### config.mk
export PLATFORM = ihp-sg13g2
export DESIGN_NAME = multiplier_controller_flat
export DESIGN_NICKNAME = d
export VERILOG_FILES = /design/src/rtl/multiplier_controller_if.sv /design/src/rtl/multiplier_controller.sv /design/src/flat_wrapper.sv
export SDC_FILE = /design/constraint.sdc
export NUM_CORES = 1
export LEC_CHECK = 0
export ABC_AREA = 0
export BUFFER_PORTS_ARGS = -buffer_cell sg13g2_buf_2
export CAP_MARGIN = 20
export CORE_MARGIN = 35
export CORE_UTILIZATION = 47
export DETAILED_ROUTE_END_ITERATION = 10
export PLACE_DENSITY = 0.77
export SLEW_MARGIN = 20
export SYNTH_ARGS = -nofsm -noshare
export SYNTH_HDL_FRONTEND = slang
export SYNTH_SLANG_ARGS = --single-unit
### constraint.sdc
create_clock -name CLK -period 1 [get_ports CLK]
set_input_delay 0.1 -clock CLK [delete_from_list [all_inputs] [get_ports CLK]]
set_output_delay 0.1 -clock CLK [all_outputs]
set_load 0.02 [all_outputs]
### src/rtl/multiplier_controller_if.sv
// Request/response handshake bundle between the multiply requester and the
// Booth multiplier sequencing controller.
interface multiplier_controller_if #(
    parameter int unsigned DATA_WIDTH = 5
);
    logic                  in_valid;
    logic                  in_ready;
    logic [DATA_WIDTH-1:0] multiplicand;
    logic [DATA_WIDTH-1:0] multiplier;
    logic [DATA_WIDTH-1:0] hi;
    logic [DATA_WIDTH-1:0] lo;
    logic                  out_valid;
    logic                  out_ready;
    logic [1:0]            err;

    modport master (
        output in_valid, multiplicand, multiplier, out_ready,
        input  in_ready, hi, lo, out_valid, err
    );

    modport slave (
        input  in_valid, multiplicand, multiplier, out_ready,
        output in_ready, hi, lo, out_valid, err
    );
endinterface

### src/rtl/multiplier_controller.sv
// Sequencing FSM for the Booth multiplier datapath: accepts a request, steps the
// datapath via strobes, captures the product into HI/LO and hands it back.
module multiplier_controller #(
    parameter int unsigned DATA_WIDTH    = 5,
    parameter int unsigned COUNTER_WIDTH = 3
) (
    input  logic                      CLK,
    input  logic                      RST,
    multiplier_controller_if.slave    host,
    output logic [DATA_WIDTH-1:0]     Operand1,
    output logic [DATA_WIDTH-1:0]     Operand2,
    output logic                      initialize,
    output logic                      accum_load,
    output logic                      comp,
    output logic                      sh_en,
    input  logic [1:0]                status,
    input  logic                      done,
    input  logic [2*DATA_WIDTH-1:0]   result
);

    // COUNTER_WIDTH holds W, so two extra bits always cover 3W+2.
    localparam int unsigned           WdogWidth = COUNTER_WIDTH + 2;
    localparam logic [WdogWidth-1:0]  WdogLast  = WdogWidth'(3 * DATA_WIDTH + 1);
    localparam logic [DATA_WIDTH-1:0] MostNeg   = {1'b1, {(DATA_WIDTH - 1){1'b0}}};

    typedef enum logic [2:0] {
        StIdle,
        StInit,
        StCheck,
        StAdd,
        StShift,
        StDone
    } state_e;

    state_e                state_q, state_d;
    logic                  comp_q, comp_d;
    logic [WdogWidth-1:0]  wdog_q;
    logic [DATA_WIDTH-1:0] hi_q, lo_q;
    logic [1:0]            err_q;
    logic                  working, accept, capture, timeout;

    assign working = (state_q == StCheck) || (state_q == StAdd) || (state_q == StShift);
    assign accept  = (state_q == StIdle) && host.in_valid;
    assign capture = (state_q == StCheck) && done;
    // A capture on the last allowed cycle still wins over the watchdog.
    assign timeout = working && !capture && (wdog_q == WdogLast);

    always_ff @(posedge CLK) begin
        if (RST) begin
            state_q  <= StIdle;
            comp_q   <= 1'b0;
            wdog_q   <= '0;
            Operand1 <= '0;
            Operand2 <= '0;
            hi_q     <= '0;
            lo_q     <= '0;
            err_q    <= '0;
        end else begin
            state_q <= state_d;
            comp_q  <= comp_d;
            if (state_q == StInit) begin
                wdog_q <= '0;
            end else if (working) begin
                wdog_q <= wdog_q + 1'b1;
            end
            if (accept) begin
                Operand1 <= host.multiplicand;
                Operand2 <= host.multiplier;
                err_q    <= {1'b0, host.multiplicand == MostNeg};
            end
            if (timeout) begin
                hi_q     <= '0;
                lo_q     <= '0;
                err_q[1] <= 1'b1;
            end else if (capture) begin
                hi_q <= result[2*DATA_WIDTH-1:DATA_WIDTH];
                lo_q <= result[DATA_WIDTH-1:0];
            end
        end
    end

    always_comb begin
        state_d = state_q;
        comp_d  = comp_q;
        unique case (state_q)
            StIdle:  if (host.in_valid) state_d = StInit;
            StInit:  state_d = StCheck;
            StCheck: begin
                if (done) begin
                    state_d = StDone;
                end else if (status == 2'b01) begin
                    state_d = StAdd;
                    comp_d  = 1'b0;
                end else if (status == 2'b10) begin
                    state_d = StAdd;
                    comp_d  = 1'b1;
                end else begin
                    state_d = StShift;
                end
            end
            StAdd:   state_d = StShift;
            StShift: state_d = StCheck;
            StDone:  if (host.out_ready) state_d = StIdle;
            default: state_d = StIdle;
        endcase
        if (timeout) begin
            state_d = StDone;
        end
    end

    always_comb begin
        initialize     = 1'b0;
        accum_load     = 1'b0;
        comp           = 1'b0;
        sh_en          = 1'b0;
        host.in_ready  = 1'b0;
        host.out_valid = 1'b0;
        unique case (state_q)
            StIdle:  host.in_ready = 1'b1;
            StInit:  initialize = 1'b1;
            StAdd: begin
                accum_load = 1'b1;
                comp       = comp_q;
            end
            StShift: sh_en = 1'b1;
            StDone:  host.out_valid = 1'b1;
            default: ;
        endcase
    end

    assign host.hi  = hi_q;
    assign host.lo  = lo_q;
    assign host.err = err_q;

endmodule

### src/flat_wrapper.sv
// flat-port wrapper written by rule: the top's interface ports become plain ports
module multiplier_controller_flat 
#(
    parameter int unsigned DATA_WIDTH    = 5,
    parameter int unsigned COUNTER_WIDTH = 3
)
  (CLK, RST, Operand1, Operand2, initialize, accum_load, comp, sh_en, status, done, result, host_in_valid, host_multiplicand, host_multiplier, host_out_ready, host_in_ready, host_hi, host_lo, host_out_valid, host_err);
  multiplier_controller_if #(.DATA_WIDTH(DATA_WIDTH)) host_i ();
  input  logic CLK;
  input  logic RST;
  output logic [DATA_WIDTH-1:0] Operand1;
  output logic [DATA_WIDTH-1:0] Operand2;
  output logic initialize;
  output logic accum_load;
  output logic comp;
  output logic sh_en;
  input  logic [1:0] status;
  input  logic done;
  input  logic [2*DATA_WIDTH-1:0] result;
  input wire logic [$bits(host_i.in_valid)-1:0] host_in_valid;
  input wire logic [$bits(host_i.multiplicand)-1:0] host_multiplicand;
  input wire logic [$bits(host_i.multiplier)-1:0] host_multiplier;
  input wire logic [$bits(host_i.out_ready)-1:0] host_out_ready;
  output wire logic [$bits(host_i.in_ready)-1:0] host_in_ready;
  output wire logic [$bits(host_i.hi)-1:0] host_hi;
  output wire logic [$bits(host_i.lo)-1:0] host_lo;
  output wire logic [$bits(host_i.out_valid)-1:0] host_out_valid;
  output wire logic [$bits(host_i.err)-1:0] host_err;
  assign host_i.in_valid = host_in_valid;
  assign host_i.multiplicand = host_multiplicand;
  assign host_i.multiplier = host_multiplier;
  assign host_i.out_ready = host_out_ready;
  assign host_in_ready = host_i.in_ready;
  assign host_hi = host_i.hi;
  assign host_lo = host_i.lo;
  assign host_out_valid = host_i.out_valid;
  assign host_err = host_i.err;
  multiplier_controller #(.DATA_WIDTH(DATA_WIDTH), .COUNTER_WIDTH(COUNTER_WIDTH)) u_core (.CLK(CLK), .RST(RST), .host(host_i), .Operand1(Operand1), .Operand2(Operand2), .initialize(initialize), .accum_load(accum_load), .comp(comp), .sh_en(sh_en), .status(status), .done(done), .result(result));
endmodule
### ihp-sg13g2_excerpts/config.mk
# Excerpt of ihp-sg13g2/config.mk
# The design's config.mk overrides what is set with ?=.
export DONT_USE_CELLS += \
sg13g2_lgcp_1 \
sg13g2_sighold \
sg13g2_slgcp_1 \
sg13g2_dfrbp_2
export MIN_ROUTING_LAYER    ?= Metal2
export MAX_ROUTING_LAYER    ?= Metal5
### ihp-sg13g2_excerpts/tech.lef
# Excerpt of ihp-sg13g2/lef/sg13g2_tech.lef
LAYER Metal2
  TYPE ROUTING ;
  DIRECTION VERTICAL ;
  PITCH 0.48 ;
  WIDTH 0.20 ;
END Metal2
LAYER Metal3
  TYPE ROUTING ;
  DIRECTION HORIZONTAL ;
  PITCH 0.42 ;
  WIDTH 0.20 ;
END Metal3
LAYER Metal4
  TYPE ROUTING ;
  DIRECTION VERTICAL ;
  PITCH 0.48 ;
  WIDTH 0.20 ;
END Metal4
LAYER Metal5
  TYPE ROUTING ;
  DIRECTION HORIZONTAL ;
  PITCH 0.42 ;
  WIDTH 0.20 ;
END Metal5
# Excerpt of ihp-sg13g2/lef/sg13g2_stdcell.lef
SITE CoreSite
  CLASS CORE ;
  SIZE 0.48 BY 3.78 ;
END CoreSite
### ihp-sg13g2_excerpts/setRC.tcl
# Excerpt of ihp-sg13g2/setRC.tcl
# kohm/um and pF/um, for estimates until the routed wires are extracted.
set_layer_rc -layer Metal2 -resistance 2.53519E-03 -capacitance 1.69121E-04
set_layer_rc -layer Metal3 -resistance 1.54329E-03 -capacitance 1.82832E-04
set_layer_rc -layer Metal4 -resistance 6.31424E-04 -capacitance 1.66454E-04
set_layer_rc -layer Metal5 -resistance 6.84051E-04 -capacitance 8.57431E-05
set_wire_rc -signal -resistance 2.07259E-03 -capacitance 1.73072E-04
set_wire_rc -clock -resistance 2.48603E-03 -capacitance 1.44812E-04
### ihp-sg13g2_excerpts/cells.lib
/* An excerpt, not the whole library; the values are those that the flow read. It holds, for a
   selection of cell families, the type with the most instances after synthesis of the first run. It
   also covers part of the worst setup path after synthesis of the first run. Some of that path's
   arcs have their delay table, in full. The other tables are samples, cut to their first index
   points. Other cells, attributes and tables are omitted. */
/* ihp-sg13g2/lib/sg13g2_stdcell_typ_1p20V_25C.lib */
library (sg13g2_stdcell_typ_1p20V_25C) {
  delay_model : table_lookup;
  capacitive_load_unit (1,pf);
  leakage_power_unit : "1pW";
  time_unit : "1ns";
  voltage_unit : "1V";
  nom_temperature : 25;
  nom_voltage : 1.2;
  operating_conditions (sg13g2_stdcell_typ_1p20V_25C) {
    process : 1;
    temperature : 25;
    voltage : 1.2;
  }
  power_lut_template (POWER_7x7ds1) {
    variable_1 : input_transition_time;
    variable_2 : total_output_net_capacitance;
  }
  lu_table_template (TIMING_DELAY_7x7ds1) {
    variable_1 : input_net_transition;
    variable_2 : total_output_net_capacitance;
  }
  power_lut_template (passive_POWER_7x1ds1) {
    variable_1 : input_transition_time;
  }
  cell (sg13g2_a21oi_1) {
    area : 9.072;
    cell_leakage_power : 114.477;
    pin (Y) {
      direction : "output";
      function : "!((A1*A2)+B1)";
      internal_power () {
        related_pin : "B1";
        rise_power (POWER_7x7ds1) {
          index_1 ("0.0186, 0.0966, 0.174");
          index_2 ("0.001, 0.0234");
          values ( \
            "0.00220478, 0.00264468", \
            "0.00214634, 0.00240001", \
            "0.00229774, 0.00232475" \
          );
        }
      }
    }
    pin (A1) {
      direction : "input";
      capacitance : 0.00301392;
      rise_capacitance : 0.00298592;
      fall_capacitance : 0.00304192;
    }
    pin (A2) {
      direction : "input";
      capacitance : 0.00304949;
      rise_capacitance : 0.00309582;
      fall_capacitance : 0.00300316;
    }
    pin (B1) {
      direction : "input";
      capacitance : 0.00287829;
      rise_capacitance : 0.0029488;
      fall_capacitance : 0.00280779;
    }
  }
  cell (sg13g2_and2_1) {
    area : 9.072;
    pin (X) {
      direction : "output";
      function : "(A*B)";
      timing () {
        related_pin : "B";
        timing_sense : positive_unate;
        timing_type : combinational;
        cell_rise (TIMING_DELAY_7x7ds1) {
          index_1 ("0.0186, 0.0966, 0.174, 0.3294, 0.6408, 1.263, 2.5074");
          index_2 ("0.001, 0.0234, 0.039, 0.0648, 0.108, 0.18, 0.3");
          values ( \
            "0.0708644, 0.139707, 0.183297, 0.254913, 0.374553, 0.573992, 0.906072", \
            "0.101782, 0.171414, 0.21506, 0.286705, 0.406499, 0.60576, 0.938076", \
            "0.12286, 0.19369, 0.237393, 0.309169, 0.428788, 0.628273, 0.960245", \
            "0.153264, 0.226618, 0.270243, 0.341977, 0.461873, 0.661303, 0.993491", \
            "0.194895, 0.275986, 0.319144, 0.390797, 0.510158, 0.709518, 1.04161", \
            "0.249501, 0.343695, 0.388548, 0.460117, 0.57928, 0.778562, 1.11102", \
            "0.321032, 0.436225, 0.485923, 0.559083, 0.679413, 0.879465, 1.2122" \
          );
        }
      }
    }
    pin (A) {
      direction : "input";
      capacitance : 0.00254256;
      rise_capacitance : 0.00254437;
      fall_capacitance : 0.00254074;
    }
    pin (B) {
      direction : "input";
      capacitance : 0.00253612;
      rise_capacitance : 0.0025895;
      fall_capacitance : 0.00248274;
    }
  }
  cell (sg13g2_buf_8) {
    area : 23.5872;
    pin (X) {
      direction : "output";
      function : "A";
      timing () {
        related_pin : "A";
        timing_sense : positive_unate;
        timing_type : combinational;
        cell_rise (TIMING_DELAY_7x7ds1) {
          index_1 ("0.0186, 0.0966, 0.174, 0.3294, 0.6408, 1.263, 2.5074");
          index_2 ("0.001, 0.1872, 0.312, 0.5184, 0.864, 1.44, 2.4");
          values ( \
            "0.0558704, 0.128711, 0.172578, 0.244419, 0.365035, 0.565099, 0.898737", \
            "0.0936785, 0.167695, 0.211413, 0.283443, 0.403843, 0.604508, 0.938082", \
            "0.118276, 0.194256, 0.23788, 0.309986, 0.430223, 0.630608, 0.964049", \
            "0.153844, 0.234287, 0.277558, 0.348997, 0.468887, 0.668695, 1.00243", \
            "0.202884, 0.292883, 0.335451, 0.406911, 0.526009, 0.725633, 1.05896", \
            "0.269509, 0.377137, 0.419155, 0.489546, 0.608051, 0.806617, 1.13888", \
            "0.359444, 0.487487, 0.536873, 0.606497, 0.725066, 0.923544, 1.25452" \
          );
        }
      }
    }
    pin (A) {
      direction : "input";
      capacitance : 0.00856578;
      rise_capacitance : 0.00870885;
      fall_capacitance : 0.00842272;
    }
  }
  cell (sg13g2_dfrbpq_1) {
    area : 48.9888;
    cell_leakage_power : 510.516;
    pin (Q) {
      direction : "output";
      function : "IQ";
    }
    pin (CLK) {
      direction : "input";
      capacitance : 0.00276968;
      rise_capacitance : 0.00296935;
      fall_capacitance : 0.00253673;
      internal_power () {
        rise_power (passive_POWER_7x1ds1) {
          index_1 ("0.0186, 0.0966");
          values ( \
            "0.0110468, 0.0106605" \
          );
        }
      }
    }
    pin (D) {
      direction : "input";
      capacitance : 0.00141962;
      rise_capacitance : 0.00140953;
      fall_capacitance : 0.00142972;
    }
    pin (RESET_B) {
      direction : "input";
      capacitance : 0.00508666;
      rise_capacitance : 0.00509659;
      fall_capacitance : 0.00507838;
    }
    ff (IQ,IQN) {
      clear : "RESET_B'";
      clocked_on : "CLK";
      next_state : "D";
    }
  }
  cell (sg13g2_nand2_1) {
    area : 7.2576;
    cell_leakage_power : 81.2456;
    pin (Y) {
      direction : "output";
      function : "!(A*B)";
    }
    pin (A) {
      direction : "input";
      capacitance : 0.00288593;
      rise_capacitance : 0.00292764;
      fall_capacitance : 0.00284422;
    }
    pin (B) {
      direction : "input";
      capacitance : 0.00297812;
      rise_capacitance : 0.00309603;
      fall_capacitance : 0.0028602;
    }
  }
  cell (sg13g2_o21ai_1) {
    area : 9.072;
    cell_leakage_power : 126.64;
    pin (Y) {
      direction : "output";
      function : "!((A1+A2)*B1)";
    }
    pin (A1) {
      direction : "input";
      capacitance : 0.00337155;
      rise_capacitance : 0.00346418;
      fall_capacitance : 0.00327892;
    }
    pin (A2) {
      direction : "input";
      capacitance : 0.0033406;
      rise_capacitance : 0.00352754;
      fall_capacitance : 0.00315366;
    }
    pin (B1) {
      direction : "input";
      capacitance : 0.00320963;
      rise_capacitance : 0.00329962;
      fall_capacitance : 0.00311964;
    }
  }
}
# Word-level counts from Yosys, hierarchy flattened
# Index checks and enable logic that the tools add are counted.
totals:
  reg_bits: 31
  in_bits: 27
  elab_cells: 58
op_classes:
  addsub: 1
  eq_ne: 13
  n_mux: 17
  n_bitwise: 1
  n_reduce_logical: 16
ops:
  columns: ["cell", "n"]
  rows:
  - ["$mux W3", 6]
  - ["$pmux W3 S5", 1]
  - ["$eq A5 B5 Y1 const B", 2]
  - ["$mux W1", 9]
  - ["$eq A3 B2 Y1 const B", 2]
  - ["$eq A3 B3 Y1 const B", 2]
  - ["$ne A3 B2 Y1 const B", 2]
  - ["$reduce_or A2 Y1", 3]
  - ["$add A5 B1 Y5 const B", 1]
  - ["$logic_and A1 B1 Y1", 4]
  - ["$ne A2 B2 Y1 const B", 2]
  - ["$reduce_and A2 Y1", 2]
  - ["$reduce_bool A2 Y1", 2]
  - ["$eq A3 B1 Y1 const B", 1]
  - ["$logic_not A3 Y1", 1]
  - ["$reduce_and A3 Y1", 1]
  - ["$eq A2 B1 Y1 const B", 1]
  - ["$eq A2 B2 Y1 const B", 1]
  - ["$logic_or A1 B1 Y1", 2]
  - ["$mux W2", 1]
  - ["$logic_not A1 Y1", 1]
  - ["$not A1 Y1", 1]

# Depth between registers and ports, before layout
# Gate-level depths: netlist of the first run.
depth:
  word_depth: 7
  mapped_depth: 6

# Worst setup path after synthesis of the first run
# Ideal clock, no wire load.
synth_timing:
  kind: "register to register"
  from: "register u_core.state_q[0]"
  to: "register u_core.Operand1[0]"
  arrival_ns: 0.971
  setup_slack_ns: -0.097
  stages_incl_launch_ff: 7
  period_less_slack_ns: 1.097
  path_cell_list: "dfrbpq_1 -> buf_8 -> nor3_1 -> and2_1 -> buf_8 -> nand2_1 -> a21oi_1"
synth_via:
  elab_chain_cells: 2
synth_rtl:
  columns: ["element", "line_no", "source"]
  rows:
  - ["from (decl)", "multiplier_controller.sv:35", "state_e state_q, state_d;"]
  - ["from (signal assigned)", "multiplier_controller.sv:50", "state_q <= StIdle;"]
  - ["from (signal assigned)", "multiplier_controller.sv:59", "state_q <= state_d;"]
  - ["$logic_not A3 Y1", "multiplier_controller.sv:43", "assign accept = (state_q == StIdle) && host.in_valid;"]
  - ["$logic_and A1 B1 Y1", "multiplier_controller.sv:43", null]
  - ["to (signal assigned)", "multiplier_controller.sv:67", "Operand1 <= host.multiplicand;"]
  - ["to (decl)", "multiplier_controller.sv:10", "output logic [DATA_WIDTH-1:0] Operand1,"]
# Every way passes these cells.
# A chain may end at the register's enable or synchronous reset.

# Final worst setup path of the first run
layout_timing:
  from: "register u_core.state_q[1]"
  to: "output port comp"
layout_via:
  elab_chain_cells: 2
layout_rtl:
  columns: ["element", "line_no", "source"]
  rows:
  - ["$eq A3 B2 Y1", "multiplier_controller.sv:118", "unique case (state_q)"]
  - ["$mux W1", "multiplier_controller.sv:118", null]
  - ["to (decl)", "flat_wrapper.sv:15", "output logic comp;"]
# Every way passes these cells.

# The excerpt's cells in the synthesized netlist of the first run
synth_cells_by_type:
  columns: ["cell_type", "n", "area_um2"]
  rows:
  - ["a21oi_1", 38, 344.7]
  - ["nand2_1", 36, 261.3]
  - ["dfrbpq_1", 31, 1518.7]
  - ["o21ai_1", 16, 145.2]
  - ["and2_1", 7, 63.5]
  - ["buf_8", 4, 94.3]
  - ["other types (21)", 69, 629.5]
  - ["all cells", 201, 3057.2]

# Slew, load and delay along the worst setup path after synthesis of the first run
# Ideal clock, no wire load.
synth_launch:
  kind: "register to register"
  launch_clk_at_ns: 0.0000
synth_arcs:
  columns: ["cell_type", "pins", "edge_in_out", "input_transition_ns", "load_pF", "cell_delay_ns", "out_arrival_ns"]
  rows:
  - ["dfrbpq_1", "CLK->Q", "rise->fall", 0.0000, 0.0112, 0.1704, 0.1704]
  - ["buf_8", "A->X", "fall->fall", 0.0438, 0.0287, 0.0849, 0.2552]
  - ["nor3_1", "A->Y", "fall->rise", 0.0271, 0.0288, 0.3261, 0.5813]
  - ["and2_1", "B->X", "rise->rise", 0.3890, 0.0118, 0.1974, 0.7787]
  - ["buf_8", "A->X", "rise->rise", 0.0678, 0.0310, 0.0916, 0.8703]
  - ["nand2_1", "B->Y", "rise->fall", 0.0310, 0.0030, 0.0476, 0.9180]
  - ["a21oi_1", "A1->Y", "fall->rise", 0.0309, 0.0014, 0.0534, 0.9713]
synth_path_end:
  arrival_ns: 0.9713
  t_required_ns: 0.8738
  setup_slack_ns: -0.0975

==> results of run 1 <==
-- logic make-up (layout without fill, tap and decap cells) --
family,Yosys count,after routing,synth area share [%]
AOI/OAI and AO/OA,56,56,16.7
other,1,31,0.237
DFF,31,31,49.7
muxes,3,3,1.78
xor gates and xnor gates,2,2,0.950
buffers and inverters,28,121,8.25
and+or+nand+nor,80,80,22.4
-- area by class of cell --
cell class / instances / area share (%)
Tie cell: 31 / 5.34
Inverter: 15 / 1.94
Clock buffer: 9 / 3.10
Clock inverter: 1 / 0.129
Multi-Input combinational cell: 141 / 31.2
Timing Repair Buffer: 96 / 22.0
Sequential cell: 31 / 36.3
-- critical path, delay by kind of cell, from the launching register on --
kind                   cells  cell delay, ns
flip-flops                 1            0.22
AND/OR/NAND/NOR            2            0.20
buffers and inverters      3            0.25
-- sequential cells by signal (all words and copies together) (netlist names) --
name             count
u_core.Operand1      5
u_core.Operand2      5
u_core.host.hi       5
u_core.host.lo       5
u_core.wdog_q        5
u_core.state_q       3
u_core.host.err      2
u_core.comp_q        1
-- repair_timing --
item                       CTS  global route
setup buffers                4             5
setup endpoints to repair    5            23
resized for setup           11            15
pin swaps                    1             5
-- layer usage --
layer / up-vias / routed length (um) / track usage (%)
Metal2: 706 / 3990 / 10.8
Metal3: 35 / 3400 / 7.56
Metal1: 907 / - / -
Metal5: - / 0 / 0
Metal4: 0 / 172 / 0
-- path summary, 6_finish.rpt --
check | start | endpoint | cells past startpoint
setup / recovery | u_core.state_q[1] | comp | 5
hold / removal | result[7] | u_core.host.hi[2] | 3
setup reg to reg | u_core.state_q[2] | u_core.host.hi[4] | 7
hold reg to reg | u_core.Operand2[1] | u_core.Operand2[1] | 2
-- power breakdown --
group | internal, mW | total (mW) | switching [mW]
logic | 0.463 | 1.02 | 0.555
registers | 1.86 | 1.91 | 0.0518
clock network | 0.331 | 0.627 | 0.296
total | 2.66 | 3.56 | 0.902
-- cells in the final DEF (no fill, tap or decap), drive strengths merged --
cell type,count
a21oi,38
a22oi,2
and2,7
and4,1
buf,105
dfrbpq,31
inv,16
mux2,3
nand2,36
nand2b,6
nand3,5
nand3b,2
nand4,1
nor2,9
nor2b,4
nor3,2
nor4,2
o21ai,16
or2,1
or3,3
or4,1
tiehi,31
xnor2,2
==> metrics.cfg, run 1 <==
[yosys]
ys_top_cells_by_count=a21oi_1, nand2_1, dfrbpq_1
ys_ff_latch=31
syn_area_mm2=0.00306
yosys.cell_types.count=27
synthFlopType=dfrbpq_1
ys_seq_area_share_pct=49.7
syn_inst=201
yosysMostFrequentCell=a21oi_1
ys_warn_count=1
synth_top_area_share_pct=49.7
ys_top_cells_by_area=dfrbpq_1, a21oi_1, nand2_1
yosysTopAreaCell=dfrbpq_1
synth_area_per_cell_um2=15.2

[placed_design]
io_buffers=54
place_area_mm2=0.00387
hpwl_um=6210
place_ws_ns=0.00440
globalplace.congestion=0.549
dp.cells=306

[timing]
drv_fanout=0
drv_slew=0
whs_ns=0.0408
period_share_pct=100
max_clock_freq_ghz=1.00
fin_tns_setup_ns=-0.000441
setup_slack_ns=-0.000441
rsz0062_at_grt=true
period_minus_slack_ns=1.00
setup_viol=1
worst_slew_pin_slew_ns=0.152
skew_ns=0.00862
max_slew_margin_pct=94.0
timing_hold_violations_final=0

[cts]
clk_latency_ns=0.23
cts.htree.levels=3
clockRootBuffer=buf_4
cts_num_sinks=31
cts_tree=done
cts_hold_repair.buffers=0
clockBufferDepth=2
clk_pin_slew_worst_paths_ns=0.04
cts_buffers=9

[drt]
wl_um=7560
via_per_inst=5.09
post_drt_wl_per_cell_um=23.3
drt_iter0_drc=76
vias=1648
drc_errors=0
detail-route-antenna-nets=0
firstDrtPassIters=4

[critical_path]
crit_chain=buf_8 > inv_1 > nor2_2 > and2_1 > buf_8
end_kind=output pin
timing_worst_setup_path_type=flip-flop to output pin
cpPeakStageDelay_ns=0.22
cp_data_required_time_ns=0.90
cp-start-kind=flip-flop
worstPathMaxFanout=6
timing.critical_path.mode_cell=buf_8
reg2reg_slack_ns=-0.0004
cp_slowest_cell=dfrbpq_2
arrival_ns=0.90

[finish]
nets=352
synthToLayoutAreaGrowth_pct=37.8
final_layout_size_suffix_gt1_share_pct=28.1
nFillCells=310
postLayoutCoreUtil_pct=69.5
n_antenna_cell=0
seq_area_mm2=0.00153
fin_area_mm2=0.00421
final_cells=324
multi_input_area_mm2=0.00131

[floorplanning]
start_util_pct=50.4
die_y_um=151
pin_count=55
coreArea_mm2=0.00606
chipWidth_um=151
tap_cells=0
rows=20
die-area_mm2=0.0227

[power]
peakVddDrop_v=0.00830
p_leak_nw=137
p_per_area_mw_per_mm2=844
report.power.total_mw=3.56

[status]
failed_checks=negative setup slack
status=finished, violations left

[global_routing]
grt_pass1_vias=1677
antenna_found_initial=0
grt_max_degree=9
grt_first_pass_wirelength_um=10800
track_usage_pct=4.50
gr-total-overflow=0

[min_path]
hold_class=input pin to flip-flop

[flow_run]
cap_violations=0

Power figures use the tool's default switching activity.
==> run 2, diff against run 1 <==
--- a/config.mk
+++ b/config.mk
@@ -6,12 +6,12 @@
 export NUM_CORES = 1
 export LEC_CHECK = 0
 export ABC_AREA = 0
-export BUFFER_PORTS_ARGS = -buffer_cell sg13g2_buf_2
 export CAP_MARGIN = 20
 export CORE_MARGIN = 35
-export CORE_UTILIZATION = 47
+export CORE_UTILIZATION = 55
 export DETAILED_ROUTE_END_ITERATION = 10
-export PLACE_DENSITY = 0.77
+export DONT_BUFFER_PORTS = 1
+export PLACE_DENSITY = 0.76
 export SLEW_MARGIN = 20
 export SYNTH_ARGS = -nofsm -noshare
 export SYNTH_HDL_FRONTEND = slang
==> run 2 against run 1 <==
The run ends with max-fanout violations, negative setup slack unresolved. Sequential power up 5%. Register-to-register slack worse by 0.02 ns. Critical path depth up 1. Clock power barely moved. Wire length increased by 3.1%. Sequential share of layout area increased by 2.6 points. Utilization increased by 8.0 points. Design area shrank 6.8%. Flip-flop and latch count unchanged. Clock skew decreased by 0.0023 ns. Cell count is 14% lower. First-iteration DRC count grew 34%.
==> metrics.cfg, run 2 (synthesized netlist as in run 1, its figures left out) <==
[timing]
setup_viol=1  ; unchanged
fin_tns_setup_ns=-0.0177  ; -0.0173 ns
worst_slew_pin_slew_ns=0.451  ; +0.300 ns
skew_ns=0.00632  ; -0.00230 ns
setup_slack_ns=-0.0177  ; -0.0173 ns
rsz0062_at_grt=true
period_minus_slack_ns=1.02  ; +0.0173 ns
max_slew_margin_pct=82.0  ; -12 points
drv_slew=0  ; unchanged
period_share_pct=102  ; +1.7 points
drv_fanout=1  ; +1
max_clock_freq_ghz=0.983  ; -1.7%
timing_hold_violations_final=0  ; unchanged

[floorplanning]
coreArea_mm2=0.00506  ; -16%
pin_count=55  ; unchanged
chipWidth_um=145  ; -4.0%
rows=18  ; -10%
die-area_mm2=0.0209  ; -7.9%
die_y_um=145  ; -4.0%
tap_cells=0  ; unchanged
start_util_pct=60.4  ; +9.9 points

[critical_path]
cpPeakStageDelay_ns=0.24  ; +0.02 ns
r2r_start=u_core.state_q[1]
reg2reg_slack_ns=-0.02  ; -0.02 ns
end_kind=flip-flop
reg2regPathDepth=6  ; -1
arrival_ns=1.09  ; +0.19 ns
worstPathMaxFanout=8  ; +2
regToRegEndpoint=u_core.host.lo[1]
crit_chain=and2_1 > buf_1 > buf_2 > a21oi_1 > o21ai_1 > a21oi_1
cp_slowest_cell=dfrbpq_2
cp_data_required_time_ns=1.07  ; +0.17 ns
timing.critical_path.mode_cell=a21oi_1
cp-start-kind=flip-flop
timing_worst_setup_path_type=flip-flop to flip-flop

[drt]
wl_metal3_um=2970  ; -13%
post_drt_wl_per_cell_um=27.9  ; +20%
firstDrtPassIters=4  ; unchanged
detail-route-antenna-nets=0  ; unchanged
drt_iter0_drc=102  ; +34%
dr_wl_metal4_um=412  ; +140%
vias=1648  ; unchanged
via_per_inst=5.91  ; +16%
wl_metal2_um=4410  ; +11%
drc_errors=0  ; unchanged
wl_um=7800  ; +3.1%

[global_routing]
track_usage_pct=4.47  ; -0.028 points
gr-total-overflow=0  ; unchanged
use_metal4_pct=0  ; unchanged
metal2_usage_pct=12.0  ; +1.2 points
metal3_usage_pct=6.46  ; -1.1 points
grt_max_degree=26  ; +17
top_usage_layer=Metal2
grt_first_pass_wirelength_um=10200  ; -5.6%
antenna_found_initial=0  ; unchanged
grt_pass1_vias=1422  ; -15%

[min_path]
hold_class=input pin to flip-flop
hold_end=u_core.host.lo[4]
whs_path_depth=2  ; -1
min_from=result[4]

[placed_design]
dp.cells=241  ; -21%
hpwl_um=5730  ; -7.7%
globalplace.congestion=0.526  ; -4.2%
io_buffers=0  ; -100%

[power]
report.power.total_mw=3.49  ; -2.0%
peakVddDrop_v=0.0116  ; +40%
p_leak_nw=97.7  ; -29%
p_per_area_mw_per_mm2=888  ; +5.1%

[cts]
cts_num_sinks=31  ; unchanged
cts_tree=done
clockRootBuffer=buf_4
clk_pin_slew_worst_paths_ns=0.04  ; about the same
cts_buffers=9  ; unchanged
clockBufferDepth=2  ; unchanged
clk_latency_ns=0.22  ; about the same
cts.htree.levels=3  ; unchanged

[finish]
nets=307  ; -13%
layout_common_cells=a21oi_1, nand2_1, tiehi, dfrbpq_1, dlygate4sd3_1
final_layout_size_suffix_gt1_share_pct=15.4  ; -13 points
synthToLayoutAreaGrowth_pct=28.4
postLayoutCoreUtil_pct=77.6  ; +8.0 points
final_cells=279  ; -14%
n_antenna_cell=0  ; unchanged

[status]
failed_checks=max-fanout violations, negative setup slack
status=finished, violations left

[flow_run]
cap_violations=0  ; unchanged

## run 2: changes by cell type in the layout (fill, tap and decap cells not counted), moves of 2 or more
cell           change
dlygate4sd3_1     +18
buf_8              -3
and2_1             -2
and2_2             +2
buf_2             -50
nor2b_1            -2
buf_1             -11
nor2b_2            +2
## run 2: what timing repair did
item | in CTS | in global routing
gates resized for setup | 10 | 18
setup buffers | 0 | 10
hold endpoints to repair | 23 | 23
cloned | 0 | 0
pin swaps | 1 | 4
endpoints found under the setup margin | 9 | 20
## run 2: worst max-delay path, delay by kind of cell, from the launching register on
family	cells	cell delay, ns
buffers and inverters	2	0.25
AO/OA/AOI/OAI	3	0.25
AND/OR/NAND/NOR	1	0.13
flip-flops	1	0.24
## run 2: power by group
| part | switching (mW) | internal, mW |
|---|---|---|
| registers | 0.134 | 1.86 |
| clock network | 0.296 | 0.331 |
| logic | 0.480 | 0.383 |
## run 2: layout make-up
cell class | count | area (um^2)
Fill cell | 206 | 1140
Timing Repair Buffer | 51 | 633
Sequential cell | 31 | 1530
Tie cell | 31 | 225
Multi-Input combinational cell | 141 | 1320
Clock buffer | 9 | 131
Inverter | 15 | 83.5
Clock inverter | 1 | 5.44
## run 2: how the worst max path moves through the flow
stage | from | endpoint | slack, ns | cells past startpoint
after detailed placement | u_core.state_q[2] | u_core.wdog_q[3] | -0.06 | 5
after floorplan | u_core.state_q[1] | u_core.wdog_q[3] | 0.06 | 5
after global routing | u_core.state_q[1] | u_core.host.lo[1] | -0.07 | 6
final | u_core.state_q[1] | u_core.host.lo[1] | -0.02 | 6
after global placement | u_core.state_q[2] | u_core.wdog_q[3] | -0.03 | 5
after CTS | u_core.state_q[2] | comp | -0.002 | 5
## run 2: metrics by stage
step	hold slack (ns)	instance area, um^2	setup WS (ns)
after floorplan	0.205	3280	0.0559
after global placement	0.166	3300	-0.0272
after detailed placement	0.170	3300	-0.0551
after CTS	-0.0610	3490	-0.00187
after global routing	0.00557	3930	-0.0746
final	0.00695	3930	-0.0177
## run 2: metal layers
metal   vias up  share of wire [%]
Metal3       87                 38
Metal4        0                5.3
Metal2      741                 57
Metal5        -                  0
Metal1      820                  -
==> run 3, diff against run 2 <==
--- a/config.mk
+++ b/config.mk
@@ -5,13 +5,12 @@
 export SDC_FILE = /design/constraint.sdc
 export NUM_CORES = 1
 export LEC_CHECK = 0
-export ABC_AREA = 0
+export ABC_AREA = 1
 export CAP_MARGIN = 20
-export CORE_MARGIN = 35
 export CORE_UTILIZATION = 55
 export DETAILED_ROUTE_END_ITERATION = 10
 export DONT_BUFFER_PORTS = 1
-export PLACE_DENSITY = 0.76
+export PLACE_DENSITY = 0.77
 export SLEW_MARGIN = 20
 export SYNTH_ARGS = -nofsm -noshare
 export SYNTH_HDL_FRONTEND = slang
==> run 3 against run 2 <==
Largest power group unchanged. Wire length shrank 27%. The run now ends clean. Cell count shrank 9.0%. Die area shrank 46%. Sequential share of layout area grew 3.8 points. Synthesized area shrank 9.1%. Critical path depth grew 3. Non-clock buffer count shrank 11. Combinational power grew 7.2%. Design area shrank 9.0%. Count of clock-buffer cells in the layout is the same. Synthesized cell count shrank 11%.
==> metrics.cfg, run 3 <==
[finish]
nets=282  ; -8.1%
seq_area_mm2=0.00152  ; -0.12%
layout_commonest_cell=nand2_1
layout_common_cells=nand2_1, tiehi, dfrbpq_1, inv_1, a21oi_1
nFillCells=214  ; +3.9%
synthToLayoutAreaGrowth_pct=28.6
final_layout_size_suffix_gt1_share_pct=19.7  ; +4.3 points
multi_input_area_mm2=0.00109  ; -17%
n_antenna_cell=0  ; unchanged

[drt]
drc_errors=0  ; unchanged
wl_metal3_um=2250  ; -24%
wl_metal2_um=3360  ; -24%
detail-route-antenna-nets=0  ; unchanged
drt_iter0_drc=87  ; -15%
wl_um=5710  ; -27%
dr_wl_metal4_um=101  ; -75%
via_per_inst=5.25  ; -11%
vias=1334  ; -19%
post_drt_wl_per_cell_um=22.5  ; -20%
firstDrtPassIters=4  ; unchanged

[flow_run]
cap_violations=0  ; unchanged

[yosys]
ys_top_cells_by_count=nand2_1, dfrbpq_1, inv_1
syn_area_mm2=0.00278  ; -9.1%
yosysTopAreaCell=dfrbpq_1
ys_seq_area_share_pct=54.7  ; +5.0 points
syn_inst=179  ; -11%
ys_warn_count=1  ; unchanged
yosys.cell_types.count=25  ; -7.4%
synth_area_per_cell_um2=15.5  ; +2.0%
synth_top_area_share_pct=54.7  ; +5.0 points
yosysMostFrequentCell=nand2_1
ys_ff_latch=31  ; unchanged
ys_top_cells_by_area=dfrbpq_1, nand2_1, a21oi_1
synthFlopType=dfrbpq_1

[placed_design]
io_buffers=0  ; unchanged
place_ws_ns=-0.0478  ; +0.00730 ns
globalplace.congestion=0.554  ; +5.4%
hpwl_um=4420  ; -23%

[global_routing]
grt_max_degree=9  ; -65%
antenna_found_initial=0  ; unchanged
grt_first_pass_wirelength_um=8580  ; -16%
track_usage_pct=7.15  ; +2.7 points
gr-total-overflow=0  ; unchanged
grt_pass1_vias=1354  ; -4.8%

[floorplanning]
rows=18  ; unchanged
chipWidth_um=106  ; -27%
start_util_pct=57.9  ; -2.5 points
die_y_um=106  ; -27%
tap_cells=0  ; unchanged
pin_count=55  ; unchanged
die-area_mm2=0.0112  ; -46%
coreArea_mm2=0.00480  ; -5.2%

[cts]
clockBufferDepth=2  ; unchanged
cts_num_sinks=31  ; unchanged
clockRootBuffer=buf_4
cts_buffers=9  ; unchanged
clk_latency_ns=0.21  ; about the same
clk_pin_slew_worst_paths_ns=0.04  ; about the same
cts.htree.levels=3  ; unchanged
cts_tree=done

[critical_path]
cp_data_required_time_ns=1.09  ; +0.02 ns
timing_worst_setup_path_type=flip-flop to flip-flop
worstPathMaxFanout=8  ; unchanged
end_kind=flip-flop
arrival_ns=1.03  ; -0.06 ns
cp-start-kind=flip-flop

[timing]
period_minus_slack_ns=0.945  ; -0.0728 ns
setup_viol=0  ; -1
skew_ns=0.00718  ; +0.000861 ns
drv_slew=0  ; unchanged
max_clock_freq_ghz=1.06  ; +7.7%
drv_fanout=0  ; -1
max_slew_margin_pct=93.0  ; +11 points
setup_slack_ns=0.0551  ; +0.0728 ns
rsz0062_at_grt=true
fin_tns_setup_ns=0  ; +0.0177 ns
worst_slew_pin_slew_ns=0.175  ; -0.276 ns
timing_hold_violations_final=0  ; unchanged
period_share_pct=94.5  ; -7.3 points

[power]
p_per_area_mw_per_mm2=1060  ; +20%
peakVddDrop_v=0.0100  ; -14%
p_leak_nw=97.4  ; -0.35%

[status]
status=completed

[min_path]
hold_class=input pin to flip-flop

[run 3: area by class of cell]
type | instances | area share (%)
tie | 31 | 6.30
clock inverter | 1 | 0.152
sequential | 31 | 42.7
timing repair buffer | 40 | 12.4
inverter | 25 | 4.22
multi-input combinational | 117 | 30.6
clock buffer | 9 | 3.66
[run 3: worst paths after layout]
kind / from / end / slack, ns / cells after the start
max reg2reg: u_core.state_q[2] / u_core.host.hi[3] / 0.06 / 9
min reg2reg: u_core.wdog_q[1] / u_core.wdog_q[1] / 0.32 / 2
max: u_core.state_q[2] / u_core.host.hi[3] / 0.06 / 9
min: result[1] / u_core.host.lo[1] / 0.007 / 2
[run 3: metrics by stage]
stage                     cells  power, mW  area (um^2)  hold WS [ns]  util [%]
after detailed placement    224       3.04         3100         0.156      64.6
after floorplan             209       2.78         3000         0.153         -
final                       254       3.79         3570       0.00664      74.4
after global placement      224       3.00         3100         0.154      64.6
after global routing        254       3.98         3570       0.00138      74.4
after CTS                   246       3.73         3450       0.00326      71.8
[run 3: kinds of logic after synthesis]
family	Yosys count	synth area share, %
compound gates	39	14.5
other cells	1	0.261
xor+xnor	3	1.57
buf+inv	30	7.38
flops	31	54.7
simple gates	75	21.6
[run 3: worst max-delay path, stage by stage, from the launching register on]
cell and delay (ns):
dfrbpq_2 0.20, inv_4 0.03, nand2_2 0.05, inv_2 0.04
nand3_1 0.08, buf_4 0.11, nand2_2 0.04, nand2_2 0.09
buf_8 0.12, a21oi_2 0.06
[run 3: timing repair]
action | in CTS | in global routing
resized for setup | 6 | 17
pin swaps | 1 | 3
hold buffers | 11 | 1
setup endpoints to repair | 17 | 28
setup buffers | 1 | 7
hold endpoints to repair | 12 | 1
[run 3: routing by layer]
metal,up-vias,part of all wire [%],track usage [%]
Metal2,598,59,19.4
Metal5,-,0,0
Metal1,718,-,-
Metal4,0,1.8,0
Metal3,18,39,10.3
[run 3: power by group]
part	switching [mW]	total, mW	internal [mW]
Combinational	0.562	0.925	0.363
Sequential	0.223	2.25	2.03
Clock	0.284	0.615	0.331
Total	1.07	3.79	2.73
